## config.mk

```make
export PLATFORM = ihp-sg13g2
export DESIGN_NAME = instr_fetch_queue_flat
export DESIGN_NICKNAME = d
export VERILOG_FILES = /design/src/rtl/instr_fetch_queue_if.sv /design/src/rtl/instr_fetch_queue.sv /design/src/flat_wrapper.sv
export SDC_FILE = /design/constraint.sdc
export NUM_CORES = 1
export LEC_CHECK = 0
export BUFFER_PORTS_ARGS = -buffer_cell sg13g2_buf_2
export CAP_MARGIN = 20
export CORE_ASPECT_RATIO = 1.2
export CORE_UTILIZATION = 50
export DETAILED_ROUTE_END_ITERATION = 7
export HOLD_SLACK_MARGIN = 0.05
export PLACE_DENSITY = 0.82
export REMOVE_ABC_BUFFERS = 1
export SYNTH_ARGS = -nofsm -noshare
export SYNTH_HDL_FRONTEND = slang
export SYNTH_SLANG_ARGS = --single-unit
```

## constraint.sdc

```tcl
create_clock -name clk -period 1.5 [get_ports clk]
set_clock_uncertainty 0.2 [all_clocks]
set_input_delay 0.3 -clock clk [delete_from_list [all_inputs] [get_ports clk]]
set_output_delay 0.3 -clock clk [all_outputs]
set_load 0.02 [all_outputs]
```

## src/rtl/instr_fetch_queue_if.sv

```systemverilog
// Fetch-side bundle for instr_fetch_queue: redirect input, instruction
// memory request/response channel and the IF/ID valid/ready output.
interface instr_fetch_queue_if;
  logic        redirect;
  logic [31:0] redirect_pc;
  logic        imem_req;
  logic [31:0] imem_addr;
  logic        imem_ack;
  logic        imem_resp_valid;
  logic [31:0] imem_resp_data;
  logic        out_valid;
  logic        out_ready;
  logic [31:0] out_instruction;
  logic [31:0] out_pc;
  logic [31:0] out_pc_add_result;
  logic        queue_full;
  logic        resp_error;

  modport master (
    input  redirect, redirect_pc, imem_ack, imem_resp_valid, imem_resp_data, out_ready,
    output imem_req, imem_addr, out_valid, out_instruction, out_pc, out_pc_add_result,
           queue_full, resp_error
  );

  modport slave (
    output redirect, redirect_pc, imem_ack, imem_resp_valid, imem_resp_data, out_ready,
    input  imem_req, imem_addr, out_valid, out_instruction, out_pc, out_pc_add_result,
           queue_full, resp_error
  );
endinterface

```

## src/rtl/instr_fetch_queue.sv

```systemverilog
// Instruction fetch queue: issues sequential word fetches to a variable-latency
// memory, keeps returned words in an in-order circular queue and hands them to
// IF/ID. A redirect flushes the queue and discards responses still in flight.
module instr_fetch_queue #(
  parameter int          DEPTH    = 4,
  parameter logic [31:0] RESET_PC = 32'h0000_0000
) (
  input logic                 clk,
  input logic                 rst_n,
  instr_fetch_queue_if.master bus
);
  localparam int PW = (DEPTH > 1) ? $clog2(DEPTH) : 1;
  localparam int CW = PW + 1;
  localparam logic [CW-1:0] DEPTH_C = CW'(DEPTH);
  localparam logic [CW:0]   DEPTH_W = (CW + 1)'(DEPTH);

  logic [31:0]   fetch_pc_reg;
  logic [PW-1:0] head_ptr_reg;
  // issue/fill pointers carry a wrap bit so their difference counts 0..DEPTH
  logic [CW-1:0] issue_ptr_reg;
  logic [CW-1:0] fill_ptr_reg;
  logic [CW-1:0] used_cnt_reg;
  logic [CW-1:0] discard_cnt_reg;
  logic          resp_error_reg;

  logic [31:0]      slot_pc   [DEPTH];
  logic [31:0]      slot_pc4  [DEPTH];
  logic [31:0]      slot_data [DEPTH];
  logic [DEPTH-1:0] slot_filled;
  logic [DEPTH-1:0] slot_issue_we;
  logic [DEPTH-1:0] slot_fill_we;

  logic [PW-1:0] issue_idx;
  logic [PW-1:0] fill_idx;
  logic [CW-1:0] pending_cnt;
  logic [CW:0]   busy_sum;
  logic [CW:0]   discard_sum;
  logic          issue_fire;
  logic          pop_fire;
  logic          out_valid_int;
  logic          resp_to_discard;
  logic          resp_to_slot;
  logic          unused_redirect_bits;

  assign issue_idx   = issue_ptr_reg[PW-1:0];
  assign fill_idx    = fill_ptr_reg[PW-1:0];
  assign pending_cnt = issue_ptr_reg - fill_ptr_reg;
  assign busy_sum    = {1'b0, used_cnt_reg} + {1'b0, discard_cnt_reg};
  // squashed responses after a redirect: older discards plus every slot still waiting
  assign discard_sum = {1'b0, discard_cnt_reg} + {1'b0, pending_cnt};

  // rst_n gating keeps the request low for the whole time reset is held
  assign bus.imem_req  = rst_n & (busy_sum < DEPTH_W) & ~bus.redirect;
  assign bus.imem_addr = fetch_pc_reg;
  assign issue_fire    = bus.imem_req & bus.imem_ack;

  assign resp_to_discard = bus.imem_resp_valid & (discard_cnt_reg != '0);
  assign resp_to_slot    = bus.imem_resp_valid & (discard_cnt_reg == '0) &
                           (pending_cnt != '0) & ~bus.redirect;

  assign out_valid_int         = slot_filled[head_ptr_reg] & (used_cnt_reg != '0) & ~bus.redirect;
  assign pop_fire              = out_valid_int & bus.out_ready;
  assign bus.out_valid         = out_valid_int;
  assign bus.out_instruction   = slot_data[head_ptr_reg];
  assign bus.out_pc            = slot_pc[head_ptr_reg];
  assign bus.out_pc_add_result = slot_pc4[head_ptr_reg];
  assign bus.queue_full        = (used_cnt_reg == DEPTH_C);
  assign bus.resp_error        = resp_error_reg;

  assign unused_redirect_bits = ^bus.redirect_pc[1:0];

  genvar gi;
  generate
    for (gi = 0; gi < DEPTH; gi++) begin : g_slot
      logic [31:0] pc_reg;
      logic [31:0] pc4_reg;
      logic [31:0] data_reg;
      logic        filled_reg;

      assign slot_issue_we[gi] = issue_fire & (issue_idx == PW'(gi));
      assign slot_fill_we[gi]  = resp_to_slot & (fill_idx == PW'(gi));
      assign slot_pc[gi]       = pc_reg;
      assign slot_pc4[gi]      = pc4_reg;
      assign slot_data[gi]     = data_reg;
      assign slot_filled[gi]   = filled_reg;

      // Slot capture: address on reservation, word on fill; redirect drops the filled mark.
      always_ff @(posedge clk or negedge rst_n) begin
        if (!rst_n) begin
          pc_reg     <= '0;
          pc4_reg    <= '0;
          data_reg   <= '0;
          filled_reg <= 1'b0;
        end else begin
          if (slot_issue_we[gi]) begin
            pc_reg  <= fetch_pc_reg;
            pc4_reg <= fetch_pc_reg + 32'd4;
          end
          if (slot_fill_we[gi]) begin
            data_reg <= bus.imem_resp_data;
          end
          if (bus.redirect || slot_issue_we[gi]) begin
            filled_reg <= 1'b0;
          end else if (slot_fill_we[gi]) begin
            filled_reg <= 1'b1;
          end
        end
      end
    end
  endgenerate

  // Fetch PC, queue pointers, occupancy/discard counters and the sticky error flag.
  always_ff @(posedge clk or negedge rst_n) begin
    if (!rst_n) begin
      fetch_pc_reg    <= RESET_PC;
      head_ptr_reg    <= '0;
      issue_ptr_reg   <= '0;
      fill_ptr_reg    <= '0;
      used_cnt_reg    <= '0;
      discard_cnt_reg <= '0;
      resp_error_reg  <= 1'b0;
    end else if (bus.redirect) begin
      fetch_pc_reg  <= {bus.redirect_pc[31:2], 2'b00};
      head_ptr_reg  <= '0;
      issue_ptr_reg <= '0;
      fill_ptr_reg  <= '0;
      used_cnt_reg  <= '0;
      if (!bus.imem_resp_valid) begin
        discard_cnt_reg <= discard_sum[CW-1:0];
      end else if (discard_sum != '0) begin
        // the response arriving now is one of the squashed ones
        discard_cnt_reg <= discard_sum[CW-1:0] - CW'(1);
      end else begin
        resp_error_reg <= 1'b1;
      end
    end else begin
      if (issue_fire) begin
        issue_ptr_reg <= issue_ptr_reg + CW'(1);
        fetch_pc_reg  <= fetch_pc_reg + 32'd4;
      end
      if (resp_to_discard) begin
        discard_cnt_reg <= discard_cnt_reg - CW'(1);
      end
      if (resp_to_slot) begin
        fill_ptr_reg <= fill_ptr_reg + CW'(1);
      end
      if (bus.imem_resp_valid && !resp_to_discard && !resp_to_slot) begin
        resp_error_reg <= 1'b1;
      end
      if (pop_fire) begin
        head_ptr_reg <= head_ptr_reg + PW'(1);
      end
      if (issue_fire && !pop_fire) begin
        used_cnt_reg <= used_cnt_reg + CW'(1);
      end else if (!issue_fire && pop_fire) begin
        used_cnt_reg <= used_cnt_reg - CW'(1);
      end
    end
  end
endmodule

```

## src/flat_wrapper.sv

```systemverilog
// flat-port wrapper written by rule: the top's interface ports become plain ports
module instr_fetch_queue_flat 
#(
  parameter int          DEPTH    = 4,
  parameter logic [31:0] RESET_PC = 32'h0000_0000
)
  (clk, rst_n, bus_redirect, bus_redirect_pc, bus_imem_ack, bus_imem_resp_valid, bus_imem_resp_data, bus_out_ready, bus_imem_req, bus_imem_addr, bus_out_valid, bus_out_instruction, bus_out_pc, bus_out_pc_add_result, bus_queue_full, bus_resp_error);
  instr_fetch_queue_if bus_i ();
  input logic clk;
  input logic rst_n;
  input wire logic [$bits(bus_i.redirect)-1:0] bus_redirect;
  input wire logic [$bits(bus_i.redirect_pc)-1:0] bus_redirect_pc;
  input wire logic [$bits(bus_i.imem_ack)-1:0] bus_imem_ack;
  input wire logic [$bits(bus_i.imem_resp_valid)-1:0] bus_imem_resp_valid;
  input wire logic [$bits(bus_i.imem_resp_data)-1:0] bus_imem_resp_data;
  input wire logic [$bits(bus_i.out_ready)-1:0] bus_out_ready;
  output wire logic [$bits(bus_i.imem_req)-1:0] bus_imem_req;
  output wire logic [$bits(bus_i.imem_addr)-1:0] bus_imem_addr;
  output wire logic [$bits(bus_i.out_valid)-1:0] bus_out_valid;
  output wire logic [$bits(bus_i.out_instruction)-1:0] bus_out_instruction;
  output wire logic [$bits(bus_i.out_pc)-1:0] bus_out_pc;
  output wire logic [$bits(bus_i.out_pc_add_result)-1:0] bus_out_pc_add_result;
  output wire logic [$bits(bus_i.queue_full)-1:0] bus_queue_full;
  output wire logic [$bits(bus_i.resp_error)-1:0] bus_resp_error;
  assign bus_i.redirect = bus_redirect;
  assign bus_i.redirect_pc = bus_redirect_pc;
  assign bus_i.imem_ack = bus_imem_ack;
  assign bus_i.imem_resp_valid = bus_imem_resp_valid;
  assign bus_i.imem_resp_data = bus_imem_resp_data;
  assign bus_i.out_ready = bus_out_ready;
  assign bus_imem_req = bus_i.imem_req;
  assign bus_imem_addr = bus_i.imem_addr;
  assign bus_out_valid = bus_i.out_valid;
  assign bus_out_instruction = bus_i.out_instruction;
  assign bus_out_pc = bus_i.out_pc;
  assign bus_out_pc_add_result = bus_i.out_pc_add_result;
  assign bus_queue_full = bus_i.queue_full;
  assign bus_resp_error = bus_i.resp_error;
  instr_fetch_queue #(.DEPTH(DEPTH), .RESET_PC(RESET_PC)) u_core (.clk(clk), .rst_n(rst_n), .bus(bus_i));
endmodule
```

# Yosys cells after proc, flatten, opt, wreduce, memory -nomap -nowiden
# Cells that the tools add are included.
# classes
n_eq_ne	10
mux	38
n_reduce_logical	31
bitwise	20
n_addsub	11
magnitude_cmp	3
# op_table
operator	count
$mux 32	8
$bmux 32 s2	3
$mux 3	11
$add 32x3->32 const B	1
$and 1x1->1	18
$reduce_bool 2->1	9
$mux 1	13
$reduce_bool 3->1	4
$add 3x1->3 const B	3
$sub 3x1->3 const B	3
$add 3x3->4	2
$eq 2x2->1 const B	4
$eq 2x1->1 const B	2
$logic_and 1x1->1	4
$logic_not 1->1	4
$logic_not 2->1	2
$logic_or 1x1->1	4
$lt 4x3->1 const B	1
$mux 2	2
$reduce_bool 4->1	1
$eq 3x3->1 const B	1
$ge 3x3->1 const B	1
$logic_not 3->1	1
$lt 2x3->1 const B	1
other kinds (10)	10
# word_totals
out_inout_bits	132
in_bits	70
regBits	435

# Depth between registers and ports, before layout
# Gate-level depths: netlist (run 1).
# depth
word_depth	10
depth_mapped	11
depth_no_buf	7

# Worst setup path after synthesis (run 1)
# Ideal clock, no wire load.
# synth_timing
path_kind	reg2reg
from	register u_core.fetch_pc_reg[3] (netlist: u_core.bus.imem_addr[3])
to	register u_core.g_slot[0].pc4_reg[24]
stages_incl_launch_ff	11
n_path_buf	3
path_slack_ns	-0.290
setup_time_ns	0.122
required_ns	1.178
period_less_slack_ns	1.790
arrival_time_ns	1.468
path_cell_list	dfrbpq_1 -> buf_16 -> nand3_1 -> buf_4 -> nor3_2 -> buf_8 -> nand3_1 -> nor4_2 -> nand2_2 -> xnor2_1 -> mux2_1
# synth_via
elab_chain_cells	1
# synth_lines
element	line_no	text
start: declaration	instr_fetch_queue.sv:17	logic [31:0] fetch_pc_reg;
start signal: assignment	instr_fetch_queue.sv:123	fetch_pc_reg <= {bus.redirect_pc[31:2], 2'b00};
start signal: assignment	instr_fetch_queue.sv:139	fetch_pc_reg <= fetch_pc_reg + 32'd4;
$add 32x3->32	instr_fetch_queue.sv:97	pc4_reg <= fetch_pc_reg + 32'd4;
end signal: assignment	instr_fetch_queue.sv:97	
end: declaration	instr_fetch_queue.sv:76	logic [31:0] pc4_reg;
# No other way between the ends.
# A chain may end at the register's enable or synchronous reset.

# Final worst setup path (run 1)
# layout_timing
from	register u_core.fetch_pc_reg[10] (netlist: u_core.bus.imem_addr[10])
to	register u_core.g_slot[1].pc4_reg[21]
# layout_via
elab_chain_cells	1
# layout_lines
element	line_no
$add 32x3->32	instr_fetch_queue.sv:97
end signal: assignment	instr_fetch_queue.sv:97
end: declaration	instr_fetch_queue.sv:76
# No other way between the ends.

==> results of run 1 <==
kinds of logic after synthesis:
family,after synthesis,share of synthesized area [%]
buf+inv,184,5.25
other cells,1,0.0203
xor+xnor,47,1.91
flops,417,57.2
mux,349,22.9
compound gates,215,5.76
simple gates,291,6.86
cells in the final DEF, fill, tap and decap left out, types with 6 or more instances in the layout:
| master | instances |
|---|---|
| dlygate4sd3_1 | 59 |
| nand2_1 | 84 |
| a21oi_2 | 28 |
| nand3_1 | 14 |
| and3_1 | 6 |
| nor3_2 | 17 |
| nand4_1 | 7 |
| o21ai_1 | 102 |
| nor3_1 | 7 |
| nor2_2 | 17 |
| buf_8 | 117 |
| nor2b_1 | 9 |
| a21oi_1 | 48 |
| mux4_1 | 93 |
| xnor2_1 | 36 |
| buf_1 | 239 |
| buf_4 | 22 |
| mux2_1 | 256 |
| a22oi_1 | 21 |
| tielo | 6 |
| inv_1 | 24 |
| buf_2 | 226 |
| dfrbpq_2 | 13 |
| nor2_1 | 75 |
| xor2_1 | 11 |
| nand2_2 | 25 |
| dfrbpq_1 | 404 |
| a221oi_1 | 6 |
| a21o_1 | 10 |
| buf_16 | 158 |
critical path, stage by stage (launching register included):
cell and delay (ns):
dfrbpq_1 0.19, and4_2 0.23, and2_2 0.15, buf_8 0.08
buf_1 0.07, nand4_1 0.13, buf_4 0.13, nor3_2 0.14
xnor2_1 0.12, buf_2 0.13, a21oi_2 0.07
power by group through the flow:
| stage | clock network, W | logic [W] | registers, W |
|---|---|---|---|
| floorplan | 0 | 0.00322 | 0.0185 |
| global placement | 0 | 0.00550 | 0.0185 |
| detailed placement | 0 | 0.00563 | 0.0186 |
| CTS | 0.00969 | 0.00612 | 0.0185 |
| global route | 0.0102 | 0.00757 | 0.0187 |
| finish | 0.00983 | 0.00715 | 0.0186 |
how the worst max path moves through the flow:
stage,from,to,cells after the start
floorplan,u_core.head_ptr_reg[0],u_core.used_cnt_reg[1],6
global placement,rst_n,u_core.g_slot[2].data_reg[17],6
detailed placement,rst_n,u_core.g_slot[2].data_reg[25],6
CTS,u_core.head_ptr_reg[0],bus_out_pc_add_result[4],5
global route,u_core.bus.imem_addr[9],u_core.g_slot[1].pc4_reg[31],8
finish,u_core.bus.imem_addr[10],u_core.g_slot[1].pc4_reg[21],10
stage by stage:
stage	hold WS (ns)	total power, W	instance area (sq um)	setup WS, ns	cells
2_1_floorplan	0.0623	0.0217	34000	-2.62	1352
3_3_place_gp	0.0707	0.0240	40000	-0.433	1928
3_5_place_dp	0.0772	0.0242	40000	-0.475	1928
4_1_cts	0.0574	0.0343	46000	-0.192	2112
5_1_grt	0.0783	0.0365	49400	-0.418	2174
6_report	0.0855	0.0356	49400	-0.273	2174
layout make-up:
type                       count  share of cell area [%]
sequential                   417                    41.4
multi-input combinational    902                    27.9
timing repair buffer         755                    24.3
clock buffer                  66                    6.06
inverter                      27                   0.312
tie                            6                  0.0881
clock inverter                 1                  0.0110
what timing repair did:
action	CTS	global route
setup buffers	62	82
endpoints found under the setup margin	614	590
endpoints found under the hold margin	155	0
hold buffers	59	0
pin swaps	66	78
gates cloned	0	0
resized for setup	195	282
metal layers:
layer	global-route usage (%)	routed length (microns)	part of all wire, %
Metal2	29.5	49500	55
Metal3	16.5	35200	39
Metal5	0	45	0.050
Metal4	0.341	5600	6.2
cells in the mapped netlist (all sizes together), types with 11 or more instances:
cell / count / share of area [%]
a21oi: 76 / 1.9
a22oi: 21 / 0.64
buf: 157 / 4.8
dfrbpq: 417 / 57
inv: 27 / 0.42
mux2: 256 / 13
mux4: 93 / 9.9
nand2: 109 / 2.2
nand3: 14 / 0.36
nor2: 92 / 1.9
nor2b: 13 / 0.33
nor3: 24 / 0.77
o21ai: 102 / 2.6
xnor2: 36 / 1.5
xor2: 11 / 0.45
==> summary.md, run 1 <==
| Metric | Value |
|---|---|
| Result of the run | `complete, but fails checks` |
| Failing checks | `negative setup slack` |
| Arrival @ worst endpoint | `1.73 ns` |
| RePlAce Congestion | `0.511` |
| Synthesis-to-finish area growth | `38.5%` |
| Filler cells | `2527` |
| Maximum clock frequency | `564 MHz` |
| Length in cells of the worst reg-to-reg path | `10` |
| TritonCTS clock tree | `done` |
| Detailed-router iteration count before antenna repair | `5` |
| Number of buffers created by CTS | `62` |
| Area of combinational cells with multiple inputs | `13800 sq um` |
| Vert. Die Dim | `328 microns` |
| Number of antenna violations at the first check in global routing | `0` |
| Detailed router's first-iteration violation count | `1389` |
| Cell-internal power | `0.0280 W` |
| Post-DP HPWL | `54.7 mm` |
| Gate power share | `20.1%` |
| Worst IR Drop VDD | `15.1 mV` |
| Maximum number of pins on one net before global-route repair | `9` |
| Via count normalized by instance count | `7.15` |
| Tightest Pin Transition | `0.319 ns` |
| Total number of vias | `15535` |
| Number of rows created at floorplan | `77` |
| Number of flip-flops in the largest register | `128` |
| Clock transition at the register clock pins on the worst setup and hold paths after CTS | `0.03 ns` |
| Post-Synthesis Mean Instance Area | `23.7 sq um` |
| RSZ-0062 raised after global routing | `yes` |
| Leakage | `1940 nW` |
| Routed Wire Length | `90.3 mm` |
| Max Cap Viol | `0` |
| Worst hold stages | `2` |
| Slew Viols, Final | `0` |
| Final Net Count | `2241` |
| Beginning of the worst register-to-register path | `u_core.bus.imem_addr[10]` |
| Die X | `279 microns` |
| Insertion delay of the later-clocked pin in the worst-skew pair | `0.29 ns` |
| Count of state elements after synthesis | `417` |
| Via count of the first global-routing pass | `15192` |
| Setup slack of the worst register-to-register path | `-0.27 ns` |
| Share of power burned in registers | `52.3%` |
| Clock Sink Count | `417` |
| I/O pin cnt | `202` |
| Total DRC errors in the routed layout | `0` |
| Source of the worst hold timing path | `u_core.g_slot[3].pc4_reg[31]` |
| Portion of the post-synthesis area used by sequential elements | `57.2%` |
| Cell Pwr Density | `721 nW/um^2` |
| Die area | `91400 sq um` |
| Hold crit path type | `reg -> reg` |
| Remaining global-route overflow | `0` |
| Number of setup violations in the final report | `520` |
| Worst hold endpoint | `u_core.g_slot[3].pc4_reg[31]` |
| Critical Path RT | `1.46 ns` |
| Total number of yosys warnings | `1` |
| Count of endpoints failing hold in the final timing report | `0` |
| Tap Count | `0` |
| CTS Root Buffer Type | `buf_16` |
| Period minus WS final | `1.77 ns` |
| Global router's overall resource usage | `11.3%` |
| Critical path endpoint category | `flip-flop` |
| Drt wl/cell | `41.5 microns` |
| Final period utilization | `118%` |
| Worst-path fanout max | `5` |
| Most used flip-flop cell after synthesis | `dfrbpq_1` |
| Count of antenna diodes in the layout | `0` |
| Net Sw Power | `0.00765 W` |
| Ratio of cells with drive above 1 in the final layout | `29.6%` |
| Quantity of I/O buffers inserted on ports | `193` |
| Setup_tns | `-48.13 ns` |
| Maximum level of the CTS H-tree | `3` |
| Starting Density | `50.4%` |
| Mapped Cells | `1504` |
| Clock network fraction of total power | `27.6%` |
| Core Box Area | `70800 sq um` |
| Category of the worst setup path launch point | `flip-flop` |
| Post-detailed-route count of antenna-violating nets | `0` |
| Worst slew margin | `87.3%` |
| Maximum count of clock buffers along a single path | `3` |
| Critical path start-end classification | `reg -> reg` |
| Max-fanout violation count | `0` |
| Netlist area before placement | `35700 sq um` |
| Number of distinct library cells after synthesis | `38` |
| Minimum setup slack in the final design | `-0.273 ns` |
| Final core area utilization | `69.8%` |
| Global-route wire length before repair | `120 mm` |
| Sw Share | `21.5%` |
| Register cell area after layout | `20500 sq um` |
| FF-to-FF End | `u_core.g_slot[1].pc4_reg[21]` |
No activity file was read; power rests on OpenSTA's default activity.
==> run 2: changes to the inputs <==
PLACE_DENSITY = 0.79   (was 0.82)
SLEW_MARGIN = 20   (was unset)
clock period = 2 ns   (was 1.5 ns; I/O delays follow)
==> run 2 against run 1 <==
  * The run now ends clean
  * Via count decreased by 14%
  * Worst setup slack better by 0.36 ns
  * Wire length shrank 23%
  * Critical path depth decreased by 5
  * Sequential power down 25%
  * Largest power group unchanged
==> summary.md, run 2 (synthesized netlist as in run 1, its figures left out) <==
| Metric | Value |
|---|---|
| Most used cells in the layout excluding fill and tap cells | `dfrbpq_1, mux2_1, buf_2 (was dfrbpq_1, mux2_1, buf_1)` |
| Maximum level of the CTS H-tree | `3 (unchanged)` |
| Metal4 Wirelength | `2.53 mm (was 5.60 mm)` |
| Cell Pwr Density | `609 nW/um^2 (was 721 nW/um^2)` |
| Beginning of the worst register-to-register path | `u_core.discard_cnt_reg[1] (was u_core.bus.imem_addr[10])` |
| Metal4 Use GR | `0.574% (was 0.341%)` |
| Die area | `91400 sq um (unchanged)` |
| Global-route track usage on Metal3 | `15.7% (was 16.5%)` |
| Detailed router's first-iteration violation count | `720 (was 1389)` |
| Clock Sink Count | `417 (unchanged)` |
| FF-to-FF End | `u_core.g_slot[1].data_reg[23] (was u_core.g_slot[1].pc4_reg[21])` |
| Number of rows created at floorplan | `77 (unchanged)` |
| Post-Place Cells | `1829 (was 1928)` |
| Global-route wire length before repair | `106 mm (was 120 mm)` |
| Result of the run | `completed (was complete, but fails checks)` |
| Total number of vias | `13291 (was 15535)` |
| Worst IR Drop VDD | `16.3 mV (was 15.1 mV)` |
| Routed Wire Length | `69.9 mm (was 90.3 mm)` |
| Tightest Pin Transition | `0.377 ns (was 0.319 ns)` |
| Setup slack of the worst register-to-register path | `0.10 ns (was -0.27 ns)` |
| Area of combinational cells with multiple inputs | `13400 sq um (was 13800 sq um)` |
| Max Cap Viol | `0 (unchanged)` |
| CTS hold repair buffers | `0 (was 59)` |
| Slew Viols, Final | `0 (unchanged)` |
| Synthesis-to-finish area growth | `15.8% (was 38.5%)` |
| Post-Layout Cell Count | `1899 (was 2174)` |
| Via count normalized by instance count | `7.00 (was 7.15)` |
| Post-detailed-route count of antenna-violating nets | `0 (unchanged)` |
| Metal2 layer wirelength in the final routing | `35.7 mm (was 49.5 mm)` |
| Number of setup violations in the final report | `0 (was 520)` |
| Maximum clock frequency | `522 MHz` |
| Final core area utilization | `58.3% (was 69.8%)` |
| Worst setup endpoint | `bus_out_pc[25] (was u_core.g_slot[1].pc4_reg[21])` |
| Count of endpoints failing hold in the final timing report | `0 (unchanged)` |
| Die X | `279 microns (unchanged)` |
| RePlAce Congestion | `0.515 (was 0.511)` |
| Insertion delay of the later-clocked pin in the worst-skew pair | `0.28 ns (was 0.29 ns)` |
| GRT busiest layer | `Metal2 (unchanged)` |
| Overall power consumption | `0.0252 W (was 0.0356 W)` |
| CTS Root Buffer Type | `buf_16 (unchanged)` |
| TritonCTS clock tree | `done (unchanged)` |
| Max-fanout violation count | `0 (unchanged)` |
| Number of buffers created by CTS | `62 (unchanged)` |
| Critical path endpoint category | `output port (was flip-flop)` |
| Final period utilization | `95.7%` |
| Detailed-router iteration count before antenna repair | `5 (unchanged)` |
| Critical Path RT | `1.40 ns (was 1.46 ns)` |
| Clock transition at the register clock pins on the worst setup and hold paths after CTS | `0.02 ns (was 0.03 ns)` |
| Category of the worst setup path launch point | `flip-flop (unchanged)` |
| Length in cells of the worst reg-to-reg path | `8 (was 10)` |
| Total DRC errors in the routed layout | `0 (unchanged)` |
| Critical path start-end classification | `reg -> out (was reg -> reg)` |
| Vert. Die Dim | `328 microns (unchanged)` |
| RSZ-0062 raised after global routing | `yes (unchanged)` |
| Final Net Count | `1966 (was 2241)` |
| Post-DP HPWL | `53.1 mm (was 54.7 mm)` |
| Worst slew margin | `85.0% (was 87.3%)` |
| I/O pin cnt | `202 (unchanged)` |
| Tap Count | `0 (unchanged)` |
| Maximum count of clock buffers along a single path | `3 (unchanged)` |
| Global router's overall resource usage | `9.87% (was 11.3%)` |
| Core Box Area | `70800 sq um (unchanged)` |
| Arrival @ worst endpoint | `1.31 ns (was 1.73 ns)` |
| Leakage | `2190 nW (was 1940 nW)` |
| Count of antenna diodes in the layout | `0 (unchanged)` |
| Register cell area after layout | `20400 sq um (was 20500 sq um)` |
| Starting Density | `50.4% (unchanged)` |
| Start point of the critical path | `u_core.head_ptr_reg[0] (was u_core.bus.imem_addr[10])` |
| Filler cells | `3286 (was 2527)` |
| Via count of the first global-routing pass | `14122 (was 15192)` |
| Setup_tns | `0 ns (was -48.13 ns)` |
| Worst-path fanout max | `8 (was 5)` |
| Wire length on Metal3 | `31.6 mm (was 35.2 mm)` |
| Drt wl/cell | `36.8 microns (was 41.5 microns)` |
| Maximum number of pins on one net before global-route repair | `9 (unchanged)` |
| Number of antenna violations at the first check in global routing | `0 (unchanged)` |
| Most common cell after layout, fill and taps aside | `dfrbpq_1 (unchanged)` |
| Quantity of I/O buffers inserted on ports | `193 (unchanged)` |
| Metal2 GRT Util | `23.9% (was 29.5%)` |
| Ratio of cells with drive above 1 in the final layout | `19.5% (was 29.6%)` |
| Number of flip-flops in the largest register | `128 (unchanged)` |
| Hold crit path type | `reg -> reg (unchanged)` |
| Period minus WS final | `1.91 ns` |
| Remaining global-route overflow | `0 (unchanged)` |
run 2: cell count changes in the layout (fill, tap and decap cells not counted), moves of 27 or more:
cell and change:
buf_16 -92, buf_1 -48, a21oi_2 -28, buf_2 +27, dlygate4sd3_1 -59, buf_8 -105
a21oi_1 +28
run 2: per-stage QoR:
step	hold slack, ns	setup WS, ns	area, sq um
final	0.0837	0.0861	41300
after CTS	0.0838	0.0427	41300
after global routing	0.0771	-0.0206	41300
after global placement	0.0708	0.0519	38300
after floorplan	0.0623	-2.12	34000
after detailed placement	0.0772	0.0157	38300
run 2: final cells by class:
type	instances	share of cell area, %
flip-flops and latches	417	49.5
clock buffers	66	7.25
inverters	27	0.360
clock inverters	1	0.0132
multi-input cells	902	32.4
repair buffers	480	10.4
tie cells	6	0.105
run 2: report_power, final:
group / internal, W / switching [W]
clock: 0.00479 / 0.00244
sequential: 0.0133 / 0.000567
combinational: 0.00201 / 0.00203
run 2: worst min-delay path by stage:
stage | depth (start not counted) | from | to
after floorplan | 2 | u_core.g_slot[2].pc4_reg[10] | u_core.g_slot[2].pc4_reg[10]
after global placement | 2 | u_core.g_slot[2].pc4_reg[10] | u_core.g_slot[2].pc4_reg[10]
after detailed placement | 2 | u_core.g_slot[2].pc_reg[23] | u_core.g_slot[2].pc_reg[23]
after CTS | 2 | bus_redirect_pc[9] | u_core.bus.imem_addr[9]
after global routing | 2 | bus_redirect_pc[16] | u_core.bus.imem_addr[16]
final | 2 | u_core.g_slot[3].pc_reg[5] | u_core.g_slot[3].pc_reg[5]
run 2: what timing repair did:
action | 4_1_cts | 5_1_grt
setup buffers | 0 | 3
endpoints found under the setup margin | 3 | 60
gates resized for setup | 1 | 5
pin swaps | 0 | 5
run 2: worst max-delay path: stages, from the launching register on:
cell and delay [ns]:
dfrbpq_1 0.21, buf_8 0.12, buf_2 0.14, buf_4 0.17, mux4_1 0.28, buf_2 0.12
run 2: metal layers:
layer	vias up	part of all wire, %
Metal1	6569	-
Metal2	6410	51
Metal3	308	45
Metal4	4	3.6
Metal5	-	0.0057
==> run 3: changes to the inputs <==
CORE_UTILIZATION = 35   (was 50)
PLACE_DENSITY = 0.61   (was 0.79)
==> run 3 against run 2 <==
  * Worst setup slack improved by 0.032 ns
  * Via count is 3.1% lower
  * Critical path depth unchanged
  * Utilization fell by 17 points
  * Die area grew 37%
  * Clock power up 0.6%
  * Sequential power hardly changed
==> summary.md, run 3 (synthesized netlist as in run 1, its figures left out) <==
| Metric | Value |
|---|---|
| Post-Place Cells | `1832 (was 1829)` |
| Result of the run | `completed (unchanged)` |
| Starting Density | `35.3% (was 50.4%)` |
| Core Box Area | `101000 sq um (was 70800 sq um)` |
| Critical path endpoint category | `output port (unchanged)` |
| Synthesis-to-finish area growth | `16.6% (was 15.8%)` |
| Die area | `126000 sq um (was 91400 sq um)` |
| Via count of the first global-routing pass | `14278 (was 14122)` |
| Final core area utilization | `41.1% (was 58.3%)` |
| Leakage | `4030 nW (was 2190 nW)` |
| Worst IR Drop VDD | `10.6 mV (was 16.3 mV)` |
| Insertion delay of the later-clocked pin in the worst-skew pair | `0.28 ns (about the same)` |
| RePlAce Congestion | `0.528 (was 0.515)` |
| Global router's overall resource usage | `7.38% (was 9.87%)` |
| Critical Path RT | `1.40 ns (about the same)` |
| Register cell area after layout | `20400 sq um (about the same)` |
| Remaining global-route overflow | `0 (unchanged)` |
| Maximum count of clock buffers along a single path | `3 (unchanged)` |
| Most used cells in the layout excluding fill and tap cells | `dfrbpq_1, mux2_1, buf_2 (unchanged)` |
| Max Cap Viol | `0 (unchanged)` |
| Category of the worst setup path launch point | `flip-flop (unchanged)` |
| RSZ-0062 raised after global routing | `yes (unchanged)` |
| Tap Count | `0 (unchanged)` |
| Most common cell after layout, fill and taps aside | `dfrbpq_1 (unchanged)` |
| Number of buffers created by CTS | `62 (unchanged)` |
| Non-Filler Cell Area, Final | `41600 sq um (was 41300 sq um)` |
| Maximum number of pins on one net before global-route repair | `9 (unchanged)` |
| Maximum clock frequency | `531 MHz (was 522 MHz)` |
| Quantity of I/O buffers inserted on ports | `193 (unchanged)` |
| Slew Viols, Final | `0 (unchanged)` |
| Cell area reported after detailed placement | `38500 sq um (was 38300 sq um)` |
| Overall power consumption | `0.0253 W (was 0.0252 W)` |
| Global-route wire length before repair | `108 mm (was 106 mm)` |
| I/O pin cnt | `202 (unchanged)` |
| Total number of vias | `12874 (was 13291)` |
| Vert. Die Dim | `385 microns (was 328 microns)` |
| Number of flip-flops in the largest register | `128 (unchanged)` |
| Number of rows created at floorplan | `92 (was 77)` |
| Period minus WS final | `1.88 ns (was 1.91 ns)` |
| Drt wl/cell | `37.9 microns (was 36.8 microns)` |
| Fin Hold WS | `0.0800 ns (was 0.0837 ns)` |
| Cell Pwr Density | `607 nW/um^2 (was 609 nW/um^2)` |
| Final period utilization | `94.1% (was 95.7%)` |
| Total DRC errors in the routed layout | `0 (unchanged)` |
| Worst-path fanout max | `8 (unchanged)` |
| Die X | `326 microns (was 279 microns)` |
| Post-DP HPWL | `55.8 mm (was 53.1 mm)` |
| Arrival @ worst endpoint | `1.28 ns (was 1.31 ns)` |
| Ratio of cells with drive above 1 in the final layout | `19.6% (was 19.5%)` |
| Routed Wire Length | `72.1 mm (was 69.9 mm)` |
| Number of setup violations in the final report | `0 (unchanged)` |
| Area of combinational cells with multiple inputs | `13400 sq um (about the same)` |
| Number of antenna violations at the first check in global routing | `0 (unchanged)` |
| CTS Root Buffer Type | `buf_16 (unchanged)` |
| Tightest Pin Transition | `0.352 ns (was 0.377 ns)` |
| Maximum level of the CTS H-tree | `3 (unchanged)` |
| Count of antenna diodes in the layout | `0 (unchanged)` |
| Critical path start-end classification | `reg -> out (unchanged)` |
| Worst slew margin | `86.0% (was 85.0%)` |
| Max-fanout violation count | `0 (unchanged)` |
| Count of endpoints failing hold in the final timing report | `0 (unchanged)` |
| Hold crit path type | `reg -> reg (unchanged)` |
| Filler cells | `5846 (was 3286)` |
| Detailed router's first-iteration violation count | `514 (was 720)` |
| Post-Layout Cell Count | `1905 (was 1899)` |
| Via count normalized by instance count | `6.76 (was 7.00)` |
| TritonCTS clock tree | `done (unchanged)` |
| Post-detailed-route count of antenna-violating nets | `0 (unchanged)` |
| Clock Sink Count | `417 (unchanged)` |
| CTS hold repair buffers | `0 (unchanged)` |
| Final Net Count | `1972 (was 1966)` |
| Detailed-router iteration count before antenna repair | `4 (was 5)` |
| Clock transition at the register clock pins on the worst setup and hold paths after CTS | `0.02 ns (about the same)` |
-- run 3: cell type report --
class / count / area share (%)
Timing Repair Buffer: 486 / 11.1
Tie cell: 6 / 0.105
Multi-Input combinational cell: 902 / 32.2
Clock buffer: 66 / 7.19
Clock inverter: 1 / 0.0131
Sequential cell: 417 / 49.1
Inverter: 27 / 0.358
-- run 3: path summary, 6_finish.rpt --
check	depth (start not counted)	start	slack [ns]	to
min in group asynchronous	2	rst_n	0.26	u_core.g_slot[2].pc4_reg[3]
worst min register to register	2	u_core.g_slot[2].pc_reg[23]	0.08	u_core.g_slot[2].pc_reg[23]
worst min-delay path	2	u_core.g_slot[2].pc_reg[23]	0.08	u_core.g_slot[2].pc_reg[23]
max in group asynchronous	6	rst_n	0.34	u_core.g_slot[3].data_reg[3]
worst max register to register	9	u_core.discard_cnt_reg[1]	0.16	u_core.g_slot[3].pc_reg[15]
worst max-delay path	5	u_core.head_ptr_reg[0]	0.12	bus_out_instruction[1]
-- run 3: metal layers --
| layer | vias up | part of all wire (%) | wire length, microns | GRT usage [%] |
|---|---|---|---|---|
| Metal3 | 104 | 51 | 37100 | 13.6 |
| Metal1 | 6578 | - | - | - |
| Metal4 | 0 | 0.89 | 645 | 0.0203 |
| Metal2 | 6192 | 48 | 34400 | 16.0 |
| Metal5 | - | 0 | 0 | 0 |
-- run 3: power breakdown --
group          internal, W  total [W]  switching, W
logic              0.00203    0.00413       0.00210
registers           0.0133     0.0139      0.000521
clock network      0.00479    0.00728       0.00248
-- run 3: per-stage QoR --
stage	setup slack, ns	setup TNS, ns
2_1_floorplan	-2.12	-689.57
3_3_place_gp	0.0234	0
3_5_place_dp	-0.0981	-0.416
4_1_cts	0.00215	0
5_1_grt	-0.00835	-0.0145
6_report	0.118	0
-- run 3: critical path, cell delays in order (launching register included) --
cell	delay, ns
dfrbpq_2	0.23
buf_8	0.12
buf_1	0.13
buf_4	0.17
mux4_1	0.25
buf_2	0.11
-- run 3: repair_timing --
item | 4_1_cts | 5_1_grt
resized for setup | 6 | 7
setup buffers | 0 | 6
setup endpoints to repair | 16 | 80
pin swaps | 0 | 10
